$ cat src/rtl/keypad_if.sv
// Keypad scanner pin bundle: row strobes out, column sense in,
// decoded key code, valid pulse and the shifted entry value.
interface keypad_if;
   logic [3:0]  row;
   logic [3:0]  col;
   logic [3:0]  key_code;
   logic        key_valid;
   logic [15:0] value;

   modport master (
      output row, key_code, key_valid, value,
      input  col
   );

   modport slave (
      input  row, key_code, key_valid, value,
      output col
   );
endinterface

$ cat src/rtl/keypad_scanner.sv
// 4x4 matrix keypad scanner: active-low row strobe, synchronized
// column sense, press/release debounce, 4-digit shift-in entry register.
module keypad_scanner #(
   parameter int SCAN_DIV        = 50000,
   parameter int DEBOUNCE_CYCLES = 500000
) (
   input logic      clk,
   input logic      rst,
   keypad_if.master kp
);

   localparam int DW = (SCAN_DIV > 1) ? $clog2(SCAN_DIV) : 1;
   localparam int BW = (DEBOUNCE_CYCLES > 1) ? $clog2(DEBOUNCE_CYCLES) : 1;
   localparam logic [DW-1:0] DIV_MAX = DW'(SCAN_DIV - 1);
   localparam logic [BW-1:0] DEB_MAX = BW'(DEBOUNCE_CYCLES - 1);

   typedef enum logic [1:0] {SCAN, DEBOUNCE, HELD} state_t;

   state_t      state_q, state_d;
   logic [3:0]  col_meta_q, col_meta_d;
   logic [3:0]  col_s_q, col_s_d;
   logic [DW-1:0] div_q, div_d;
   logic [BW-1:0] deb_q, deb_d;
   logic [1:0]  ridx_q, ridx_d;
   logic [1:0]  cidx_q, cidx_d;
   logic [3:0]  cap_q, cap_d;
   logic [3:0]  row_q, row_d;
   logic [3:0]  key_code_q, key_code_d;
   logic        key_valid_q, key_valid_d;
   logic [15:0] value_q, value_d;

   logic [1:0]  low_col;
   logic [3:0]  code;

   always_comb begin
      low_col = 2'd0;
      priority case (1'b1)
         !col_s_q[0]: low_col = 2'd0;
         !col_s_q[1]: low_col = 2'd1;
         !col_s_q[2]: low_col = 2'd2;
         !col_s_q[3]: low_col = 2'd3;
         default:     low_col = 2'd0;
      endcase
   end

   always_comb begin
      code = 4'h0;
      case ({ridx_q, cidx_q})
         4'd0:  code = 4'h1;
         4'd1:  code = 4'h2;
         4'd2:  code = 4'h3;
         4'd3:  code = 4'hA;
         4'd4:  code = 4'h4;
         4'd5:  code = 4'h5;
         4'd6:  code = 4'h6;
         4'd7:  code = 4'hB;
         4'd8:  code = 4'h7;
         4'd9:  code = 4'h8;
         4'd10: code = 4'h9;
         4'd11: code = 4'hC;
         4'd12: code = 4'hE;
         4'd13: code = 4'h0;
         4'd14: code = 4'hF;
         default: code = 4'hD;
      endcase
   end

   always_comb begin
      state_d     = state_q;
      col_meta_d  = kp.col;
      col_s_d     = col_meta_q;
      div_d       = div_q;
      deb_d       = deb_q;
      ridx_d      = ridx_q;
      cidx_d      = cidx_q;
      cap_d       = cap_q;
      key_code_d  = key_code_q;
      key_valid_d = 1'b0;
      value_d     = value_q;
      unique case (state_q)
         SCAN: begin
            if (div_q == DIV_MAX) begin
               div_d = '0;
               if (col_s_q == 4'hF) begin
                  ridx_d = ridx_q + 2'd1;
               end else begin
                  cap_d   = col_s_q;
                  cidx_d  = low_col;
                  deb_d   = '0;
                  state_d = DEBOUNCE;
               end
            end else begin
               div_d = div_q + 1'b1;
            end
         end
         DEBOUNCE: begin
            if (col_s_q == cap_q) begin
               if (deb_q == DEB_MAX) begin
                  key_code_d  = code;
                  value_d     = {value_q[11:0], code};
                  key_valid_d = 1'b1;
                  deb_d       = '0;
                  state_d     = HELD;
               end else begin
                  deb_d = deb_q + 1'b1;
               end
            end else begin
               div_d   = '0;
               state_d = SCAN;
            end
         end
         HELD: begin
            // any low column restarts the release window
            if (col_s_q == 4'hF) begin
               if (deb_q == DEB_MAX) begin
                  deb_d   = '0;
                  div_d   = '0;
                  ridx_d  = ridx_q + 2'd1;
                  state_d = SCAN;
               end else begin
                  deb_d = deb_q + 1'b1;
               end
            end else begin
               deb_d = '0;
            end
         end
         default: state_d = SCAN;
      endcase
      row_d = ~(4'b0001 << ridx_d);
   end

   always_ff @(posedge clk) begin
      if (rst) begin
         state_q     <= SCAN;
         col_meta_q  <= 4'hF;
         col_s_q     <= 4'hF;
         div_q       <= '0;
         deb_q       <= '0;
         ridx_q      <= 2'd0;
         cidx_q      <= 2'd0;
         cap_q       <= 4'hF;
         row_q       <= 4'b1110;
         key_code_q  <= 4'h0;
         key_valid_q <= 1'b0;
         value_q     <= 16'h0000;
      end else begin
         state_q     <= state_d;
         col_meta_q  <= col_meta_d;
         col_s_q     <= col_s_d;
         div_q       <= div_d;
         deb_q       <= deb_d;
         ridx_q      <= ridx_d;
         cidx_q      <= cidx_d;
         cap_q       <= cap_d;
         row_q       <= row_d;
         key_code_q  <= key_code_d;
         key_valid_q <= key_valid_d;
         value_q     <= value_d;
      end
   end

   assign kp.row       = row_q;
   assign kp.key_code  = key_code_q;
   assign kp.key_valid = key_valid_q;
   assign kp.value     = value_q;

endmodule

$ cat src/flat_wrapper.sv
// flat-port wrapper written by rule: the top's interface ports become plain ports
module keypad_scanner_flat 
#(
   parameter int SCAN_DIV        = 50000,
   parameter int DEBOUNCE_CYCLES = 500000
)
  (clk, rst, kp_row, kp_key_code, kp_key_valid, kp_value, kp_col);
  keypad_if kp_i ();
  input logic clk;
  input logic rst;
  output wire logic [$bits(kp_i.row)-1:0] kp_row;
  output wire logic [$bits(kp_i.key_code)-1:0] kp_key_code;
  output wire logic [$bits(kp_i.key_valid)-1:0] kp_key_valid;
  output wire logic [$bits(kp_i.value)-1:0] kp_value;
  input wire logic [$bits(kp_i.col)-1:0] kp_col;
  assign kp_row = kp_i.row;
  assign kp_key_code = kp_i.key_code;
  assign kp_key_valid = kp_i.key_valid;
  assign kp_value = kp_i.value;
  assign kp_i.col = kp_col;
  keypad_scanner #(.SCAN_DIV(SCAN_DIV), .DEBOUNCE_CYCLES(DEBOUNCE_CYCLES)) u_core (.clk(clk), .rst(rst), .kp(kp_i));
endmodule
$ cat config.mk
export PLATFORM = asap7
export DESIGN_NAME = keypad_scanner_flat
export DESIGN_NICKNAME = d
export VERILOG_FILES = /design/src/rtl/keypad_if.sv /design/src/rtl/keypad_scanner.sv /design/src/flat_wrapper.sv
export SDC_FILE = /design/constraint.sdc
export NUM_CORES = 1
export LEC_CHECK = 0
export BUFFER_PORTS_ARGS = -buffer_cell BUFx2_ASAP7_75t_R
export CAP_MARGIN = 20
export CORE_MARGIN = 1.2
export CORE_UTILIZATION = 40
export CORNER = WC
export DETAILED_ROUTE_END_ITERATION = 7
export PLACE_DENSITY = 0.69
export SYNTH_ARGS = -nofsm -noshare
export SYNTH_HDL_FRONTEND = slang
export SYNTH_SLANG_ARGS = --single-unit
$ cat constraint.sdc
# times in ps, capacitances in fF
create_clock -name clk -period 500 [get_ports clk]
set_input_delay 50 -clock clk [delete_from_list [all_inputs] [get_ports clk]]
set_output_delay 50 -clock clk [all_outputs]
set_load 5 [all_outputs]
$ cat asap7_excerpts/config.mk
# Some lines of asap7/config.mk
# The design's config.mk overrides what is set with ?=.
export DONT_USE_CELLS          = *x1p*_ASAP7* *xp*_ASAP7*
export DONT_USE_CELLS          += SDF* ICG*
export PLACE_DENSITY ?= 0.60
export MIN_ROUTING_LAYER       ?= M2
export MIN_CLK_ROUTING_LAYER   ?= M4
export MAX_ROUTING_LAYER       ?= M7
$ cat asap7_excerpts/tech.lef
# Some lines of asap7/lef/asap7_tech_1x_201209.lef
LAYER M2
  TYPE ROUTING ;
  DIRECTION HORIZONTAL ;
  WIDTH 0.018 ;
  PITCH 0.045 0.036 ;
END M2
LAYER M3
  TYPE ROUTING ;
  DIRECTION VERTICAL ;
  PITCH 0.036 ;
  WIDTH 0.018 ;
END M3
LAYER M4
  TYPE ROUTING ;
  DIRECTION HORIZONTAL ;
  PITCH 0.048 ;
  WIDTH 0.024 ;
END M4
LAYER M5
  TYPE ROUTING ;
  DIRECTION VERTICAL ;
  PITCH 0.048 ;
  WIDTH 0.024 ;
END M5
LAYER M6
  TYPE ROUTING ;
  DIRECTION HORIZONTAL ;
  PITCH 0.064 ;
  WIDTH 0.032 ;
END M6
LAYER M7
  TYPE ROUTING ;
  DIRECTION VERTICAL ;
  PITCH 0.064 ;
  WIDTH 0.032 ;
  TYPE ROUTING ;
  DIRECTION VERTICAL ;
END M7
# Some lines of asap7/lef/asap7sc7p5t_28_R_1x_220121a.lef
SITE asap7sc7p5t
  CLASS CORE ;
  SIZE 0.054 BY 0.270 ;
END asap7sc7p5t
$ cat asap7_excerpts/setRC.tcl
# Some lines of asap7/setRC.tcl
# kohm/um and fF/um, for estimates until the routed wires are extracted.
set_layer_rc -layer M2 -resistance 4.62311E-02 -capacitance 1.84542E-01
set_layer_rc -layer M3 -resistance 3.63251E-02 -capacitance 1.53955E-01
set_layer_rc -layer M4 -resistance 2.03083E-02 -capacitance 1.89434E-01
set_layer_rc -layer M5 -resistance 1.93005E-02 -capacitance 1.71593E-01
set_layer_rc -layer M6 -resistance 1.18619E-02 -capacitance 1.76146E-01
set_layer_rc -layer M7 -resistance 1.25311E-02 -capacitance 1.47030E-01
set_wire_rc -signal -resistance 3.23151E-02 -capacitance 1.73323E-01
set_wire_rc -clock -resistance 5.13971E-02 -capacitance 1.44549E-01
$ cat asap7_excerpts/cells.lib
/* An excerpt, not the whole library; the values are those that the flow read. It holds, for a
   selection of cell families, the type with the most instances after synthesis (run 1). Some cells
   of the worst setup path after synthesis (run 1) are included. Delay tables are given for some
   arcs of that path, cut to the rows and columns near its slews and loads. Where several tables fit
   an arc's edges, the slowest sets its delay; tables that set no delay on this path are left out.
   Further tables are examples, with their first few index points only. Units and nominal
   conditions, the same in each file, are given once. Everything else is left out. */
/* asap7/lib/NLDM/asap7sc7p5t_AO_RVT_SS_nldm_211120.lib.gz */
library (asap7sc7p5t_AO_RVT_SS_nldm_211120) {
  delay_model : table_lookup;
  capacitive_load_unit (1,ff);
  leakage_power_unit : "1pW";
  time_unit : "1ps";
  voltage_unit : "1V";
  input_threshold_pct_fall : 50;
  input_threshold_pct_rise : 50;
  nom_temperature : 100;
  nom_voltage : 0.63;
  output_threshold_pct_fall : 50;
  output_threshold_pct_rise : 50;
  slew_lower_threshold_pct_fall : 10;
  slew_lower_threshold_pct_rise : 10;
  slew_upper_threshold_pct_fall : 90;
  slew_upper_threshold_pct_rise : 90;
  operating_conditions (PVT_0P63V_100C) {
    process : 1;
    temperature : 100;
    voltage : 0.63;
  }
  lu_table_template (delay_template_7x7_x1) {
    variable_1 : input_net_transition;
    variable_2 : total_output_net_capacitance;
  }
  cell (AO211x2_ASAP7_75t_R) {
    area : 0.23328;
    pin (Y) {
      direction : output;
      function : "(A1 * A2) + (B) + (C)";
      timing () {
        related_pin : "A2";
        timing_sense : positive_unate;
        timing_type : combinational;
        cell_fall (delay_template_7x7_x1) {
          index_1 ("10, 20, 40");
          index_2 ("2.88, 5.76");
          values ( \
            "42.806, 51.4702", \
            "45.0265, 53.6756", \
            "48.8064, 57.4638" \
          );
        }
      }
    }
    pin (A1) {
      direction : input;
      capacitance : 0.843544;
      rise_capacitance : 0.834482;
      fall_capacitance : 0.843544;
    }
    pin (A2) {
      direction : input;
      capacitance : 0.793978;
      rise_capacitance : 0.789468;
      fall_capacitance : 0.793978;
    }
    pin (B) {
      direction : input;
      capacitance : 0.768002;
      rise_capacitance : 0.759513;
      fall_capacitance : 0.768002;
    }
    pin (C) {
      direction : input;
      capacitance : 0.807729;
      rise_capacitance : 0.807729;
      fall_capacitance : 0.805662;
    }
  }
}
/* asap7/lib/NLDM/asap7sc7p5t_INVBUF_RVT_SS_nldm_220122.lib.gz */
library (asap7sc7p5t_INVBUF_RVT_SS_nldm_211120) {
  lu_table_template (delay_template_7x7_x1) {
    variable_1 : input_net_transition;
    variable_2 : total_output_net_capacitance;
  }
  cell (BUFx2_ASAP7_75t_R) {
    area : 0.0729;
    leakage_power () {
      value : 1885.9;
    }
    pin (Y) {
      direction : output;
      function : "A";
    }
    pin (A) {
      direction : input;
      capacitance : 0.5065;
      rise_capacitance : 0.5065;
      fall_capacitance : 0.506375;
    }
  }
  cell (BUFx3_ASAP7_75t_R) {
    area : 0.08748;
    pin (Y) {
      direction : output;
      function : "A";
      timing () {
        related_pin : "A";
        timing_sense : positive_unate;
        timing_type : combinational;
        cell_rise (delay_template_7x7_x1) {
          index_1 ("10, 20");
          index_2 ("1.44, 2.88");
          values ( \
            "23.3848, 27.1437", \
            "27.1431, 30.8771" \
          );
        }
      }
    }
    pin (A) {
      direction : input;
      capacitance : 0.587707;
      rise_capacitance : 0.587656;
      fall_capacitance : 0.587707;
    }
  }
  cell (BUFx4f_ASAP7_75t_R) {
    area : 0.11664;
    pin (Y) {
      direction : output;
      function : "A";
      timing () {
        related_pin : "A";
        timing_sense : positive_unate;
        timing_type : combinational;
        cell_fall (delay_template_7x7_x1) {
          index_1 ("10, 20, 40");
          index_2 ("2.88, 5.76, 11.52");
          values ( \
            "27.8293, 32.3854, 40.1994", \
            "31.4615, 36.0107, 43.8242", \
            "38.3985, 42.9951, 50.8029" \
          );
        }
      }
    }
    pin (A) {
      direction : input;
      capacitance : 0.948612;
      rise_capacitance : 0.948612;
      fall_capacitance : 0.947817;
    }
  }
  cell (INVx1_ASAP7_75t_R) {
    area : 0.04374;
    leakage_power () {
      value : 707.158;
    }
    pin (Y) {
      direction : output;
      function : "!A";
    }
    pin (A) {
      direction : input;
      capacitance : 0.578766;
      rise_capacitance : 0.578766;
      fall_capacitance : 0.578112;
    }
  }
}
/* asap7/lib/NLDM/asap7sc7p5t_OA_RVT_SS_nldm_211120.lib.gz */
library (asap7sc7p5t_OA_RVT_SS_nldm_211120) {
  lu_table_template (delay_template_7x7_x1) {
    variable_1 : input_net_transition;
    variable_2 : total_output_net_capacitance;
  }
  cell (OA211x2_ASAP7_75t_R) {
    area : 0.11664;
    pin (Y) {
      direction : output;
      function : "(A1 * B * C) + (A2 * B * C)";
      timing () {
        related_pin : "C";
        timing_sense : positive_unate;
        timing_type : combinational;
        when : "(A1 * !A2 * B)";
        cell_rise (delay_template_7x7_x1) {
          index_1 ("20, 40");
          index_2 ("1.44, 2.88, 5.76");
          values ( \
            "42.9382, 49.4566, 60.3908", \
            "46.8606, 53.3155, 64.2314" \
          );
        }
      }
    }
    pin (A1) {
      direction : input;
      capacitance : 0.452518;
      rise_capacitance : 0.450054;
      fall_capacitance : 0.452518;
    }
    pin (A2) {
      direction : input;
      capacitance : 0.481403;
      rise_capacitance : 0.481403;
      fall_capacitance : 0.480953;
    }
    pin (B) {
      direction : input;
      capacitance : 0.364942;
      rise_capacitance : 0.364942;
      fall_capacitance : 0.359935;
    }
    pin (C) {
      direction : input;
      capacitance : 0.375156;
      rise_capacitance : 0.375156;
      fall_capacitance : 0.368269;
    }
  }
  cell (OAI21x1_ASAP7_75t_R) {
    area : 0.11664;
    pin (Y) {
      direction : output;
      function : "(!A1 * !A2) + (!B)";
      timing () {
        related_pin : "A2";
        timing_sense : negative_unate;
        timing_type : combinational;
        cell_rise (delay_template_7x7_x1) {
          index_1 ("20, 40");
          index_2 ("0.72, 1.44, 2.88");
          values ( \
            "18.913, 23.5581, 32.7193", \
            "23.016, 28.2691, 37.8724" \
          );
        }
      }
    }
    pin (A1) {
      direction : input;
      capacitance : 1.02824;
      rise_capacitance : 1.02824;
      fall_capacitance : 1.01848;
    }
    pin (A2) {
      direction : input;
      capacitance : 0.874367;
      rise_capacitance : 0.874367;
      fall_capacitance : 0.872499;
    }
    pin (B) {
      direction : input;
      capacitance : 1.16756;
      rise_capacitance : 1.16664;
      fall_capacitance : 1.16756;
    }
  }
}
/* asap7/lib/NLDM/asap7sc7p5t_SEQ_RVT_SS_nldm_220123.lib */
library (asap7sc7p5t_SEQ_RVT_SS_nldm_220123) {
  lu_table_template (delay_template_7x7) {
    variable_1 : input_net_transition;
    variable_2 : total_output_net_capacitance;
  }
  power_lut_template (passive_power_template_7x1) {
    variable_1 : input_transition_time;
  }
  cell (DFFHQNx1_ASAP7_75t_R) {
    area : 0.2916;
    leakage_power () {
      value : 3148.24;
    }
    pin (QN) {
      direction : output;
      function : "IQN";
      timing () {
        related_pin : "CLK";
        timing_sense : non_unate;
        timing_type : rising_edge;
        cell_fall (delay_template_7x7) {
          index_1 ("5, 10");
          index_2 ("2.88, 5.76");
          values ( \
            "90.3294, 109.369", \
            "92.1511, 111.196" \
          );
        }
      }
    }
    pin (CLK) {
      direction : input;
      capacitance : 0.446638;
      rise_capacitance : 0.446567;
      fall_capacitance : 0.446638;
      internal_power () {
        when : "(!D * !QN)";
        fall_power (passive_power_template_7x1) {
          index_1 ("5, 10");
          values ( \
            "0.451302, 0.449199" \
          );
        }
      }
    }
    pin (D) {
      direction : input;
      capacitance : 0.524726;
      rise_capacitance : 0.524726;
      fall_capacitance : 0.518657;
    }
    ff (IQN,IQNN) {
      clocked_on : "CLK";
      next_state : "!D";
    }
  }
}
/* asap7/lib/NLDM/asap7sc7p5t_SIMPLE_RVT_SS_nldm_211120.lib.gz */
library (asap7sc7p5t_SIMPLE_RVT_SS_nldm_211120) {
  lu_table_template (delay_template_7x7_x1) {
    variable_1 : input_net_transition;
    variable_2 : total_output_net_capacitance;
  }
  cell (NAND2x1_ASAP7_75t_R) {
    area : 0.08748;
    leakage_power () {
      value : 1019.9;
    }
    pin (Y) {
      direction : output;
      function : "(!A) + (!B)";
    }
    pin (A) {
      direction : input;
      capacitance : 0.924899;
      rise_capacitance : 0.924899;
      fall_capacitance : 0.89242;
    }
    pin (B) {
      direction : input;
      capacitance : 0.924444;
      rise_capacitance : 0.924352;
      fall_capacitance : 0.924444;
    }
  }
  cell (OR3x1_ASAP7_75t_R) {
    area : 0.08748;
    leakage_power () {
      value : 1201.74;
    }
    pin (Y) {
      direction : output;
      function : "(A) + (B) + (C)";
    }
    pin (A) {
      direction : input;
      capacitance : 0.549179;
      rise_capacitance : 0.549179;
      fall_capacitance : 0.548439;
    }
    pin (B) {
      direction : input;
      capacitance : 0.510903;
      rise_capacitance : 0.504309;
      fall_capacitance : 0.510903;
    }
    pin (C) {
      direction : input;
      capacitance : 0.511424;
      rise_capacitance : 0.50249;
      fall_capacitance : 0.511424;
    }
  }
  cell (OR5x2_ASAP7_75t_R) {
    area : 0.13122;
    pin (Y) {
      direction : output;
      function : "(A) + (B) + (C) + (D) + (E)";
      timing () {
        related_pin : "C";
        timing_sense : positive_unate;
        timing_type : combinational;
        cell_fall (delay_template_7x7_x1) {
          index_1 ("40, 80, 160");
          index_2 ("2.88, 5.76, 11.52");
          values ( \
            "97.707, 110.305, 130.095", \
            "104.304, 116.846, 136.595", \
            "115.6, 128.51, 148.724" \
          );
        }
      }
    }
    pin (A) {
      direction : input;
      capacitance : 0.482378;
      rise_capacitance : 0.482378;
      fall_capacitance : 0.475361;
    }
    pin (B) {
      direction : input;
      capacitance : 0.432073;
      rise_capacitance : 0.428502;
      fall_capacitance : 0.432073;
    }
    pin (C) {
      direction : input;
      capacitance : 0.430421;
      rise_capacitance : 0.424835;
      fall_capacitance : 0.430421;
    }
    pin (D) {
      direction : input;
      capacitance : 0.432765;
      rise_capacitance : 0.425255;
      fall_capacitance : 0.432765;
    }
    pin (E) {
      direction : input;
      capacitance : 0.470521;
      rise_capacitance : 0.460639;
      fall_capacitance : 0.470521;
    }
  }
}
== Use of the excerpt's cells after synthesis (run 1) ==
Instances and area
  DFFHQNx1: number 74, area 21.578 sq um
  INVx1: number 61, area 2.668 sq um
  OR3x1: number 26, area 2.274 sq um
  BUFx2: number 22, area 1.604 sq um
  NAND2x1: number 21, area 1.837 sq um
  OA211x2: number 16, area 1.866 sq um
  OAI21x1: number 16, area 1.866 sq um
  BUFx3: number 3, area 0.262 sq um
  AO211x2: number 2, area 0.467 sq um
  OR5x2: number 1, area 0.131 sq um
  BUFx4f: number 1, area 0.117 sq um
  types not in the excerpt (29): number 187, area 21.374 sq um
  total: number 430, area 56.046 sq um

== Cell delays on the worst setup path before layout (run 1) ==
No wires, ideal clock.
Start of the path
  path type: register -> register
  clock arrival at the launching flip-flop: 0.0 ps
Arcs
  DFFHQNx1: timing arc CLK -> QN, transitions rise -> fall, slew at the input 0.0 ps, fanout 4, load capacitance 3.05 fF, cell delay 89.6 ps, output arrival 89.6 ps
  OR5x2: timing arc C -> Y, transitions fall -> fall, slew at the input 56.5 ps, fanout 7, load capacitance 4.00 fF, cell delay 105.3 ps, output arrival 195.0 ps
  OR5x1: timing arc C -> Y, transitions fall -> fall, slew at the input 47.4 ps, fanout 2, load capacitance 1.02 fF, cell delay 77.6 ps, output arrival 272.6 ps
  OR4x1: timing arc C -> Y, transitions fall -> fall, slew at the input 29.8 ps, fanout 1, load capacitance 1.12 fF, cell delay 63.9 ps, output arrival 336.5 ps
  BUFx6f: timing arc A -> Y, transitions fall -> fall, slew at the input 26.6 ps, fanout 8, load capacitance 6.53 fF, cell delay 35.2 ps, output arrival 371.7 ps
  AO211x2: timing arc A2 -> Y, transitions fall -> fall, slew at the input 18.5 ps, fanout 4, load capacitance 3.71 fF, cell delay 47.2 ps, output arrival 418.9 ps
  BUFx4f: timing arc A -> Y, transitions fall -> fall, slew at the input 28.7 ps, fanout 10, load capacitance 5.74 fF, cell delay 39.0 ps, output arrival 457.9 ps
  OAI21x1: timing arc A2 -> Y, transitions fall -> rise, slew at the input 21.8 ps, fanout 1, load capacitance 0.38 fF, cell delay 17.0 ps, output arrival 475.0 ps
  OA211x2: timing arc C -> Y, transitions rise -> rise, slew at the input 21.8 ps, fanout 1, load capacitance 0.59 fF, cell delay 39.4 ps, output arrival 514.4 ps
  BUFx3: timing arc A -> Y, transitions rise -> rise, slew at the input 17.1 ps, fanout 1, load capacitance 0.52 fF, cell delay 23.7 ps, output arrival 538.1 ps
End of the path
  arrival time: 538.1 ps
  required time: 472.7 ps
  setup slack: -65.4 ps

==> metrics.csv, run 1 <==
stage;metric;value;unit
run_status;outcome;complete, no violations;
power_and_ir_drop;powerDensity;4069;nW/µm²
logic_synthesis;ys_async_sr_fraction;0;
logic_synthesis;synth_compound_area_frac;0.2412;
worst_setup_path;cp.required;573;ps
sta;hold_violations;0;
clocking;clk_pin_slew;36;ps
layout;final_cell_mix;80 x BUFx2, 74 x DFFHQNx1, 61 x INVx1, 26 x OR3x1, 20 x NAND2x1;
die;chipHeight;14.24;µm
sta;slew_violations;0;
die;placementRows;43;
route;wl;981;µm
sta;tightest_slew;147.1;ps
worst_hold_path;hp-class;in -> reg;
sta;rsz0062_at_grt;yes;
logic_synthesis;synth-seq-cells;74;
sta;fin_ws;3.149;ps
clocking;htree_levels;3;
layout;final_common_cell;BUFx2;
route;via_per_inst;6.566;
sta;max_freq;2.013;GHz
logic_synthesis;synth.distinct_cells;40;
route;dr_wl_m4;75;µm
sta;slew_headroom;0.5402;
global_routing;grt_pass1_wl;1611;µm
power_and_ir_drop;power_frac_comb;0.043;
placed_design;post_dp_cell_area;61.43;µm²
layout;insertedDiodeCount;0;
clocking;clockBufferDepth;2;
sta;setup_viol;0;
layout;fin_cells;588;
power_and_ir_drop;swShare;0.2153;
power_and_ir_drop;p_int;0.2070;mW
worst_setup_path;path_delay_family;simple AND/OR/NAND/NOR gates;
logic_synthesis;synth_comb_area_leader;simple AND/OR/NAND/NOR gates;
global_routing;grt_pass1_vias;3642;
global_routing;grt_max_degree;19;
sta;setup_tns;0;ps
sta;hold_slack;14.65;ps
route;drc;0;
logic_synthesis;netlist_instances;430;
logic_synthesis;yosys.area_share.adder;0;
power_and_ir_drop;p_sw;0.05701;mW
worst_setup_path;path_buf_inv;1;
layout;multi_input_area;29.48;µm²
clocking;ctsRootBufferMaster;BUFx4;
worst_setup_path;critPathArrivalTime;570;ps
die;die_w;14.24;µm
logic_synthesis;yosysSeqAreaShare;0.3850;
clocking;cts.sinks;74;
worst_setup_path;path_cells;OR5x2 > OR5x1 > OR4x2 > BUFx3 > AO211x2 > OAI21x1 > OA211x2;
route;vias;3861;
power_and_ir_drop;ir_drop;1.636;mV
logic_synthesis;synthXorXnorAreaFrac;0.03148;
logic_synthesis;netlist_area;56.05;µm²
die;io_pins;31;
placed_design;portBuffers;30;
route;drtIter0Drc;87;
worst_setup_path;worst_path_largest_cell_delay;88;ps
logic_synthesis;syn_area_per_cell;0.1303;µm²
layout;final_area;65.09;µm²
route;wl_per_cell;1.668;µm
route;wl_m3;474;µm
power_and_ir_drop;seq_power_share;0.525;
logic_synthesis;ys.warnings.count;1;
worst_setup_path;path_max_fanout;7;
run;drv_cap;0;
route;m2Wirelength;404;µm
worst_setup_path;cp_slowest_cell;OR5x2;
die;design.die.area;202.7;µm²
route;ant_nets;0;
layout;final_util;0.4762;
power_and_ir_drop;p_clk_frac;0.432;
placed_design;dp_hpwl;727;µm
clocking;numCtsBuffers;9;
layout;layout-drive-gt1-share;0.3745;
sta;finClkSkew;6.507;ps
logic_synthesis;synthSimpleGateAreaFrac;0.2432;
worst_setup_path;path_class;reg -> reg;
power_and_ir_drop;finalPower;0.2648;mW
layout;area_growth;16.13;%
global_routing;grt_usage;0.06174;
worst_setup_path;worst-r2r-setup-slack;3;ps
die;start_util;0.4101;
die;core-area;136.7;µm²
clocking;clkLatencyLatePin;94;ps
logic_synthesis;synth_ff_type;DFFHQNx1;
layout;regArea;21.58;µm²
sta;period_minus_slack;496.9;ps
clocking;cts_tree;built;
global_routing;grt_overflow;0;
logic_synthesis;syn-num-nets;436;
placed_design;place.gp.congestion;0.5684;
power_and_ir_drop;leakage;886.2;nW
worst_setup_path;end_kind;flop;
sta;fin_crit_sh;0.9937;
placed_design;place_ws;4.283;ps
placed_design;dp.cells;560;
route;drtPass1Iterations;4;
worst_setup_path;cp-start-kind;flop;
layout;nFillCells;671;
layout;layout.nets;503;
registers in the layout, indices dropped and copies added (netlist names):
name	cells
u_core.cidx_q	2
u_core.cap_q	4
u_core.kp.row	4
u_core.deb_q	19
u_core.kp.value	16
u_core.col_s_q	4
u_core.col_meta_q	4
u_core.state_q	2
u_core.ridx_q	2
u_core.div_q	16
u_core.kp.key_valid	1
cells by family after synthesis:
kind of cell,Yosys count
flip-flops,74
AND/OR/NAND/NOR,143
AO/OA/AOI/OAI,109
buffers and inverters,93
XOR/XNOR,11
repair_timing:
item,CTS,global route
pin swaps,1,9
setup buffers,0,6
endpoints found under the hold margin,6,0
setup endpoints to repair,1,34
cloned,0,1
hold buffers,5,0
resized for setup,0,11
power by group through the flow:
| stage | Clock [mW] | Combinational, mW | Sequential [mW] |
|---|---|---|---|
| floorplan | 0 | 0.00843 | 0.145 |
| global placement | 0 | 0.0103 | 0.145 |
| detailed placement | 0 | 0.0104 | 0.145 |
| CTS | 0.116 | 0.0109 | 0.139 |
| global route | 0.120 | 0.0120 | 0.139 |
| finish | 0.114 | 0.0114 | 0.139 |
synth_stat cells (2+ instances only):
| cell type | n | area share |
|---|---|---|
| OR4x2 | 3 | 0.0062 |
| OR5x1 | 9 | 0.019 |
| OR4x1 | 15 | 0.027 |
| INVx1 | 61 | 0.048 |
| OR2x2 | 17 | 0.027 |
| OR3x1 | 26 | 0.041 |
| AND4x1 | 4 | 0.0073 |
| AO22x1 | 13 | 0.030 |
| NAND3x1 | 2 | 0.0057 |
| AO21x1 | 18 | 0.028 |
| BUFx3 | 3 | 0.0047 |
| OAI22x1 | 16 | 0.042 |
| OA22x2 | 2 | 0.0052 |
| AND2x2 | 11 | 0.017 |
| AOI211x1 | 6 | 0.019 |
| AO211x2 | 2 | 0.0083 |
| NAND2x1 | 21 | 0.033 |
| BUFx2 | 22 | 0.029 |
| AND2x6 | 2 | 0.0062 |
| DFFHQNx1 | 74 | 0.39 |
| AOI21x1 | 7 | 0.015 |
| OA211x2 | 16 | 0.033 |
| OA21x2 | 10 | 0.018 |
| OAI21x1 | 16 | 0.033 |
| BUFx8 | 2 | 0.0062 |
| AND3x1 | 11 | 0.017 |
| NOR2x1 | 17 | 0.027 |
| BUFx6f | 3 | 0.0078 |
| XNOR2x2 | 10 | 0.029 |
final timing paths:
path	endpoint	startpoint	cells after the start
max reg2reg	u_core.div_q[1]	u_core.deb_q[4]	7
min reg2reg	u_core.col_s_q[2]	u_core.col_meta_q[2]	1
min	u_core.col_meta_q[1]	kp_col[1]	3
max	u_core.div_q[1]	u_core.deb_q[4]	7
layout make-up:
cell class,instances,share of cell area
inverters,61,0.04099
flip-flops and latches,74,0.3315
repair buffers,87,0.1010
well taps,86,0.03853
clock buffers,13,0.03047
multi-input cells,264,0.4530
clock inverters,3,0.004480
per-layer routing:
layer	global-route usage	part of all wire
M7	0	0
M6	0	0
M5	0.02348	0.027
M4	0.01968	0.076
M3	0.1208	0.48
M2	0.1377	0.41
worst min-delay path, cell delays in order:
cell   delay [ps]
BUFx2          23
BUFx2          26
OR2x2          32
Power figures use the tool's default switching activity.
==> inputs of run 2 (changes only) <==
--- a/config.mk
+++ b/config.mk
@@ -11,7 +11,7 @@
 export CORE_UTILIZATION = 40
 export CORNER = WC
 export DETAILED_ROUTE_END_ITERATION = 7
-export PLACE_DENSITY = 0.69
+export PLACE_DENSITY = 0.67
 export SYNTH_ARGS = -nofsm -noshare
 export SYNTH_HDL_FRONTEND = slang
 export SYNTH_SLANG_ARGS = --single-unit
==> constraint.sdc (replaced) <==
# times in ps, capacitances in fF
create_clock -name clk -period 495 [get_ports clk]
set_input_delay 49.5 -clock clk [delete_from_list [all_inputs] [get_ports clk]]
set_output_delay 49.5 -clock clk [all_outputs]
set_load 5 [all_outputs]
==> run 2 against run 1 <==
The run now ends with setup timing unresolved; worst setup slack got worse by 10 ps; routed wire length is 1.7% lower; sequential share of layout area up 0.38 points; critical path type unchanged; largest power group unchanged; highest routed layer unchanged.
==> metrics.csv, run 2 (synthesized netlist as in run 1, its figures left out) <==
stage;metric;value;unit;change
layout;final_cell_mix;77 x BUFx2, 74 x DFFHQNx1, 60 x INVx1, 26 x OR3x1, 20 x NAND2x1;;
power_and_ir_drop;p_int;0.2013;mW;-2.7%
layout;final_common_cell;BUFx2;;
worst_hold_path;holdPathEnd;u_core.deb_q[18];;
power_and_ir_drop;powerDensity;3942;nW/µm²;-3.1%
worst_setup_path;cp-start-kind;flop;;
power_and_ir_drop;swShare;0.2029;;-0.01240
placed_design;post_dp_cell_area;61.51;µm²;+0.14%
layout;fin_cells;581;;-1.2%
global_routing;grt_overflow;0;;unchanged
die;placementRows;43;;unchanged
route;drtIter0Drc;113;;+30%
power_and_ir_drop;p_clk_frac;0.401;;-0.031
worst_setup_path;path_class;reg -> reg;;
sta;finClkSkew;8.405;ps;+1.899 ps
clocking;cts_tree;built;;
run;drv_cap;0;;unchanged
layout;nFillCells;667;;-0.60%
route;drc;0;;unchanged
layout;final_util;0.4708;;-0.005441
clocking;clk_pin_slew;35;ps;-2 ps
clocking;numCtsBuffers;9;;unchanged
clocking;clockBufferDepth;2;;unchanged
power_and_ir_drop;seq_power_share;0.554;;+0.029
placed_design;portBuffers;30;;unchanged
worst_setup_path;critPathArrivalTime;590;ps;+20 ps
sta;fin_ws;-7.127;ps;-10.28 ps
clocking;clkLatencyLatePin;94;ps;about the same
global_routing;grt_pass1_vias;3643;;+0.027%
route;m2Wirelength;395;µm;-2.2%
worst_setup_path;end_kind;flop;;
run_status;violations;setup timing;;
clocking;cts.sinks;74;;unchanged
worst_setup_path;path_max_fanout;7;;unchanged
worst_setup_path;worst-r2r-setup-slack;-7;ps;-10 ps
power_and_ir_drop;ir_drop;1.656;mV;+1.2%
layout;layout-drive-gt1-share;0.3657;;-0.008845
die;start_util;0.4101;;unchanged
power_and_ir_drop;p_sw;0.05145;mW;-9.8%
sta;hold_violations;0;;unchanged
placed_design;place.gp.congestion;0.5606;;-1.4%
sta;tightest_slew;144.2;ps;-2.924 ps
die;design.die.area;202.7;µm²;unchanged
sta;period_minus_slack;502.1;ps;+5.276 ps
route;drtPass1Iterations;4;;unchanged
route;wl;964;µm;-1.7%
clocking;ctsRootBufferMaster;BUFx4;;
route;wl_m3;470;µm;-0.84%
route;ant_nets;0;;unchanged
sta;rsz0062_at_grt;yes;;
die;die_w;14.24;µm;unchanged
route;dr_wl_m4;63;µm;-16%
global_routing;grt_pass1_wl;1593;µm;-1.1%
route;wl_per_cell;1.659;µm;-0.55%
layout;largest_reg_flops;19;;unchanged
route;vias;3862;;+0.026%
worst_setup_path;worstReg2RegEnd;u_core.div_q[9];;
die;io_pins;31;;unchanged
sta;max_freq;1.992;GHz;-1.1%
placed_design;place_ws;-4.810;ps;-9.093 ps
placed_design;dp_hpwl;704.7;µm;-3.1%
sta;slew_headroom;0.5493;;+0.009138
sta;fin_crit_sh;1.014;;+0.02070
worst_setup_path;r2r-start;u_core.deb_q[2];;
die;core-area;136.7;µm²;unchanged
global_routing;grt_usage;0.06062;;-0.001112
power_and_ir_drop;power_frac_comb;0.045;;+0.002
worst_hold_path;hold_start;rst;;
layout;final_area;64.34;µm²;-1.1%
power_and_ir_drop;leakage;867.1;nW;-2.2%
sta;setup_viol;4;;+4
layout;top_register;u_core.deb_q;;
layout;insertedDiodeCount;0;;unchanged
sta;slew_violations;0;;unchanged
worst_hold_path;hold_depth;2;;-1
global_routing;grt_max_degree;18;;-1
worst_setup_path;ff2ff_path_depth;7;;unchanged
worst_setup_path;cp.required;583;ps;+9 ps
layout;layout.nets;497;;-1.2%
placed_design;dp.cells;559;;-0.18%
layout;area_growth;14.80;%;
die;chipHeight;14.24;µm;unchanged
run_status;outcome;complete, but fails checks;;
worst_hold_path;hp-class;in -> reg;;
clocking;htree_levels;3;;unchanged
route;via_per_inst;6.647;;+1.2%
[run 2: cell count changes in the layout (fill, tap and decap cells not counted), moves of 2 or more]
cell    change
OR2x2       +2
BUFx2       -3
BUFx3       -4
OR2x6       -2
BUFx6f      +2
[run 2: worst max-delay path, stage by stage, from the launching register on]
cell      delay [ps]
DFFHQNx1          83
OR5x2             93
OR5x1             69
OR4x2             91
BUFx3             43
AOI211x1          29
XNOR2x2           59
AND2x2            29
[run 2: routing by layer]
layer / vias up / track usage / part of all wire
M5: 0 / 0.02037 / 0.036
M1: 1609 / - / -
M7: - / 0 / 0
M3: 154 / 0.1202 / 0.49
M2: 2066 / 0.1362 / 0.41
M4: 33 / 0.01888 / 0.065
M6: 0 / 0 / 0
[run 2: worst max path at each step]
stage                     cells past startpoint                to            start  slack (ps)
final                                         7   u_core.div_q[9]  u_core.deb_q[2]          -7
after global routing                          7   u_core.div_q[9]  u_core.deb_q[2]         -21
after CTS                                     7   u_core.div_q[9]  u_core.deb_q[2]         -10
after detailed placement                      6  u_core.div_q[12]  u_core.deb_q[2]          -5
after global placement                        6  u_core.div_q[12]  u_core.deb_q[2]        -0.6
after floorplan                               9   u_core.div_q[3]  u_core.deb_q[2]         -57
[run 2: metrics by stage]
stage	setup TNS (ps)	power, mW	hold slack, ps
6_report	-12.12	0.2536	10.66
5_1_grt	-297.1	0.2601	7.711
4_1_cts	-20.76	0.2552	10.17
3_5_place_dp	-6.809	0.1569	68.90
3_3_place_gp	-0.6020	0.1567	68.32
2_1_floorplan	-847.0	0.1549	65.86
[run 2: cell type report]
| cell class | instances | area [µm²] | share of cell area |
|---|---|---|---|
| Multi-Input combinational cell | 264 | 29.41 | 0.4571 |
| Sequential cell | 74 | 21.58 | 0.3354 |
| Timing Repair Buffer | 81 | 6.226 | 0.09676 |
| Inverter | 61 | 2.683 | 0.04170 |
| Tap cell | 86 | 2.508 | 0.03898 |
| Clock buffer | 15 | 1.939 | 0.03014 |
[run 2: power by group through the flow]
stage	registers [mW]	clock network (mW)	logic, mW
after global placement	0.146	0	0.0107
after floorplan	0.146	0	0.00851
after CTS	0.141	0.103	0.0114
final	0.141	0.102	0.0114
after detailed placement	0.146	0	0.0108
after global routing	0.140	0.108	0.0120
[run 2: what timing repair did]
action                                 in CTS  in global routing
setup endpoints to repair                  11                 36
endpoints found under the hold margin       4                  0
pin swaps                                   2                  6
hold buffers                                4                  0
gates cloned                                0                  1
gates resized for setup                     1                  3
setup buffers                               1                  1
==> inputs of run 3 (changes only) <==
--- a/config.mk
+++ b/config.mk
@@ -5,13 +5,14 @@
 export SDC_FILE = /design/constraint.sdc
 export NUM_CORES = 1
 export LEC_CHECK = 0
+export ABC_AREA = 1
 export BUFFER_PORTS_ARGS = -buffer_cell BUFx2_ASAP7_75t_R
 export CAP_MARGIN = 20
 export CORE_MARGIN = 1.2
-export CORE_UTILIZATION = 40
+export CORE_UTILIZATION = 33
 export CORNER = WC
 export DETAILED_ROUTE_END_ITERATION = 7
-export PLACE_DENSITY = 0.67
+export PLACE_DENSITY = 0.59
 export SYNTH_ARGS = -nofsm -noshare
 export SYNTH_HDL_FRONTEND = slang
 export SYNTH_SLANG_ARGS = --single-unit
==> run 3 against run 2 <==
The flow now finishes without violations; largest power group unchanged; cell count rose by 21%; worst hold slack improved by 3.0 ps; flip-flop and latch count did not move; sequential power about the same; sequential share of layout area shrank 4.1 points; critical endpoint is now u_core.deb_q[4].
==> metrics.csv, run 3 <==
stage;metric;value;unit;change
route;vias;4186;;+8.4%
die;chipHeight;16.47;µm;+16%
route;wl;1102;µm;+14%
global_routing;grt_usage;0.05262;;-0.008006
layout;largest_reg_flops;19;;unchanged
logic_synthesis;netlist.area_leader.share;0.3304;;-0.05466
worst_setup_path;r2r-start;u_core.div_q[14];;
route;m2Wirelength;501;µm;+27%
logic_synthesis;ys_top_cells_by_count;74 x DFFHQNx1, 74 x NAND2x1, 73 x INVx1, 58 x NOR2x1, 36 x AO21x1;;
worst_hold_path;hold_start;kp_col[2];;
worst_setup_path;end_kind;flop;;
worst_setup_path;ff2ff_path_depth;11;;+4
layout;top_register;u_core.deb_q;;
sta;period_minus_slack;470.2;ps;-31.91 ps
run_status;outcome;complete, no violations;;
route;wl_per_cell;1.572;µm;-5.3%
worst_setup_path;cp.required;581;ps;about the same
global_routing;grt_overflow;0;;unchanged
route;ant_nets;0;;unchanged
logic_synthesis;synth.distinct_cells;34;;-15%
logic_synthesis;syn_area_per_cell;0.1210;µm²;-7.2%
run;drv_cap;0;;unchanged
logic_synthesis;yosys.area.top_type;DFFHQNx1;;
layout;regArea;21.58;µm²;unchanged
clocking;numCtsBuffers;9;;unchanged
power_and_ir_drop;leakage;966.6;nW;+11%
global_routing;grt_pass1_vias;4126;;+13%
sta;setup_viol;0;;-4
worst_setup_path;cp-start-kind;flop;;
route;dr_wl_m4;54;µm;-14%
placed_design;portBuffers;30;;unchanged
sta;rsz0062_at_grt;no;;
placed_design;place_ws;25.63;ps;+30.44 ps
clocking;post-cts-setup-buffers;0;;-1
route;via_per_inst;5.971;;-10%
layout;final_cell_mix;74 x NAND2x1, 74 x DFFHQNx1, 72 x INVx1, 62 x BUFx2, 58 x NOR2x1;;
die;io_pins;31;;unchanged
sta;setup_tns;0;ps;+12.12 ps
worst_hold_path;hp-class;in -> reg;;
worst_hold_path;holdPathEnd;u_core.col_meta_q[2];;
sta;finClkSkew;5.777;ps;-2.628 ps
layout;layout.nets;601;;+21%
layout;multi_input_area;38.01;µm²;+29%
layout;area_growth;12.41;%;
route;drtIter0Drc;62;;-45%
logic_synthesis;synth_ff_type;DFFHQNx1;;
sta;tightest_slew;129.7;ps;-14.51 ps
clocking;clockBufferDepth;2;;unchanged
clocking;cts.sinks;74;;unchanged
logic_synthesis;syn-num-nets;546;;+25%
power_and_ir_drop;powerDensity;3628;nW/µm²;-8.0%
clocking;clkLatencyLatePin;93;ps;about the same
worst_setup_path;worst-r2r-setup-slack;25;ps;+32 ps
global_routing;grt_max_degree;32;;+14
worst_setup_path;worstReg2RegEnd;u_core.deb_q[4];;
logic_synthesis;ys_async_sr_fraction;0;;unchanged
placed_design;place.gp.congestion;0.5295;;-5.5%
logic_synthesis;ys.warnings.count;1;;unchanged
worst_hold_path;hold_depth;3;;+1
clocking;cts_tree;built;;
power_and_ir_drop;finalPower;0.2664;mW;+5.0%
clocking;ctsRootBufferMaster;BUFx4;;
layout;layout-drive-gt1-share;0.2905;;-0.07517
sta;fin_ws;24.78;ps;+31.91 ps
worst_setup_path;path_class;reg -> reg;;
clocking;htree_levels;3;;unchanged
logic_synthesis;netlist_instances;540;;+26%
die;start_util;0.3392;;-0.07091
sta;hold_violations;0;;unchanged
logic_synthesis;synth-seq-cells;74;;unchanged
route;drtPass1Iterations;3;;-1
placed_design;dp_hpwl;845.1;µm;+20%
power_and_ir_drop;ir_drop;1.134;mV;-32%
die;core-area;192.6;µm²;+41%
die;placementRows;51;;+19%
layout;nFillCells;977;;+46%
layout;insertedDiodeCount;0;;unchanged
sta;fin_crit_sh;0.9499;;-0.06447
clocking;clk_pin_slew;35;ps;about the same
logic_synthesis;yosysSeqAreaShare;0.3304;;-0.05466
global_routing;grt_pass1_wl;1848;µm;+16%
worst_setup_path;path_max_fanout;6;;-1
die;design.die.area;271.2;µm²;+34%
route;wl_m3;516;µm;+9.8%
sta;slew_violations;0;;unchanged
die;die_w;16.47;µm;+16%
sta;slew_headroom;0.5947;;+0.04536
logic_synthesis;netlist_area;65.32;µm²;+17%
sta;max_freq;2.127;GHz;+6.8%
worst_setup_path;critPathArrivalTime;556;ps;-33 ps
route;drc;0;;unchanged
logic_synthesis;synth.area.top_cells;DFFHQNx1 33%, NAND2x1 9.9%, NOR2x1 7.8%;;
-- run 3: cell types whose count changed after synthesis, sizes merged, moves of 18 or more --
cell / previous run / this run
NOR2: 17 / 64
OR3: 26 / 7
AND2: 13 / 31
AOI21: 7 / 34
NAND2: 22 / 85
AO21: 18 / 36
NAND3: 2 / 20
INV: 61 / 82
-- run 3: cell type report --
type	instances	share of cell area
Clock inverter	2	0.001986
Tap cell	102	0.04051
Timing Repair Buffer	65	0.06712
Multi-Input combinational cell	363	0.5177
Inverter	82	0.05123
Sequential cell	74	0.2939
Clock buffer	13	0.02760
-- run 3: worst max path at each step --
| stage | start | endpoint | slack (ps) |
|---|---|---|---|
| 2_1_floorplan | u_core.div_q[0] | u_core.deb_q[18] | 40 |
| 3_3_place_gp | u_core.div_q[14] | u_core.deb_q[6] | 30 |
| 3_5_place_dp | u_core.div_q[14] | u_core.deb_q[6] | 26 |
| 4_1_cts | u_core.div_q[14] | u_core.deb_q[6] | 18 |
| 5_1_grt | u_core.div_q[14] | u_core.deb_q[3] | 1 |
| 6_report | u_core.div_q[14] | u_core.deb_q[4] | 25 |
-- run 3: metal layers --
metal	track usage	share of wire	up-vias
M1	-	-	1802
M2	0.1209	0.45	2241
M3	0.1029	0.47	121
M4	0.01216	0.049	22
M5	0.02027	0.026	0
M6	0	0	0
M7	0	0	-
-- run 3: cell families (layout without fill, tap and decap cells) --
group / after synthesis / in the layout / share of synthesized area
AND/OR/NAND/NOR: 249 / 249 / 0.3855
buffers and inverters: 103 / 162 / 0.08772
AO/OA/AOI/OAI: 102 / 102 / 0.1670
flip-flops: 74 / 74 / 0.3304
XOR/XNOR: 12 / 12 / 0.02946
-- run 3: worst max-delay path, cell delays in order (launching register included) --
cell	delay (ps)
DFFHQNx1	106
INVx2	28
NAND2x2	23
NOR2x2	25
NAND2x2	25
NOR2x2	28
AND2x4	34
AOI21x1	45
BUFx2	66
NOR2x1	35
NOR2x1	26
NOR3x1	20
-- run 3: report_power, final --
part / switching (mW) / internal, mW
Combinational: 0.00604 / 0.00455
Clock: 0.0498 / 0.0643
Sequential: 0.00111 / 0.140
Total: 0.0570 / 0.208
-- run 3: through the flow --
stage / cell area, µm² / hold slack [ps] / utilization / cells
2_1_floorplan: 65.32 / 65.86 / - / 540
3_3_place_gp: 70.93 / 68.71 / 0.3683 / 682
3_5_place_dp: 70.93 / 68.67 / 0.3683 / 682
4_1_cts: 73.40 / 10.56 / 0.3811 / 701
5_1_grt: 73.42 / 6.290 / 0.3813 / 701
6_report: 73.42 / 13.62 / 0.3813 / 701
-- run 3: what timing repair did --
action                                  in CTS  in global routing
resized for setup                            0                  1
hold endpoints to repair                     4                  0
endpoints found under the setup margin       0                  1
hold buffers                                 4                  0
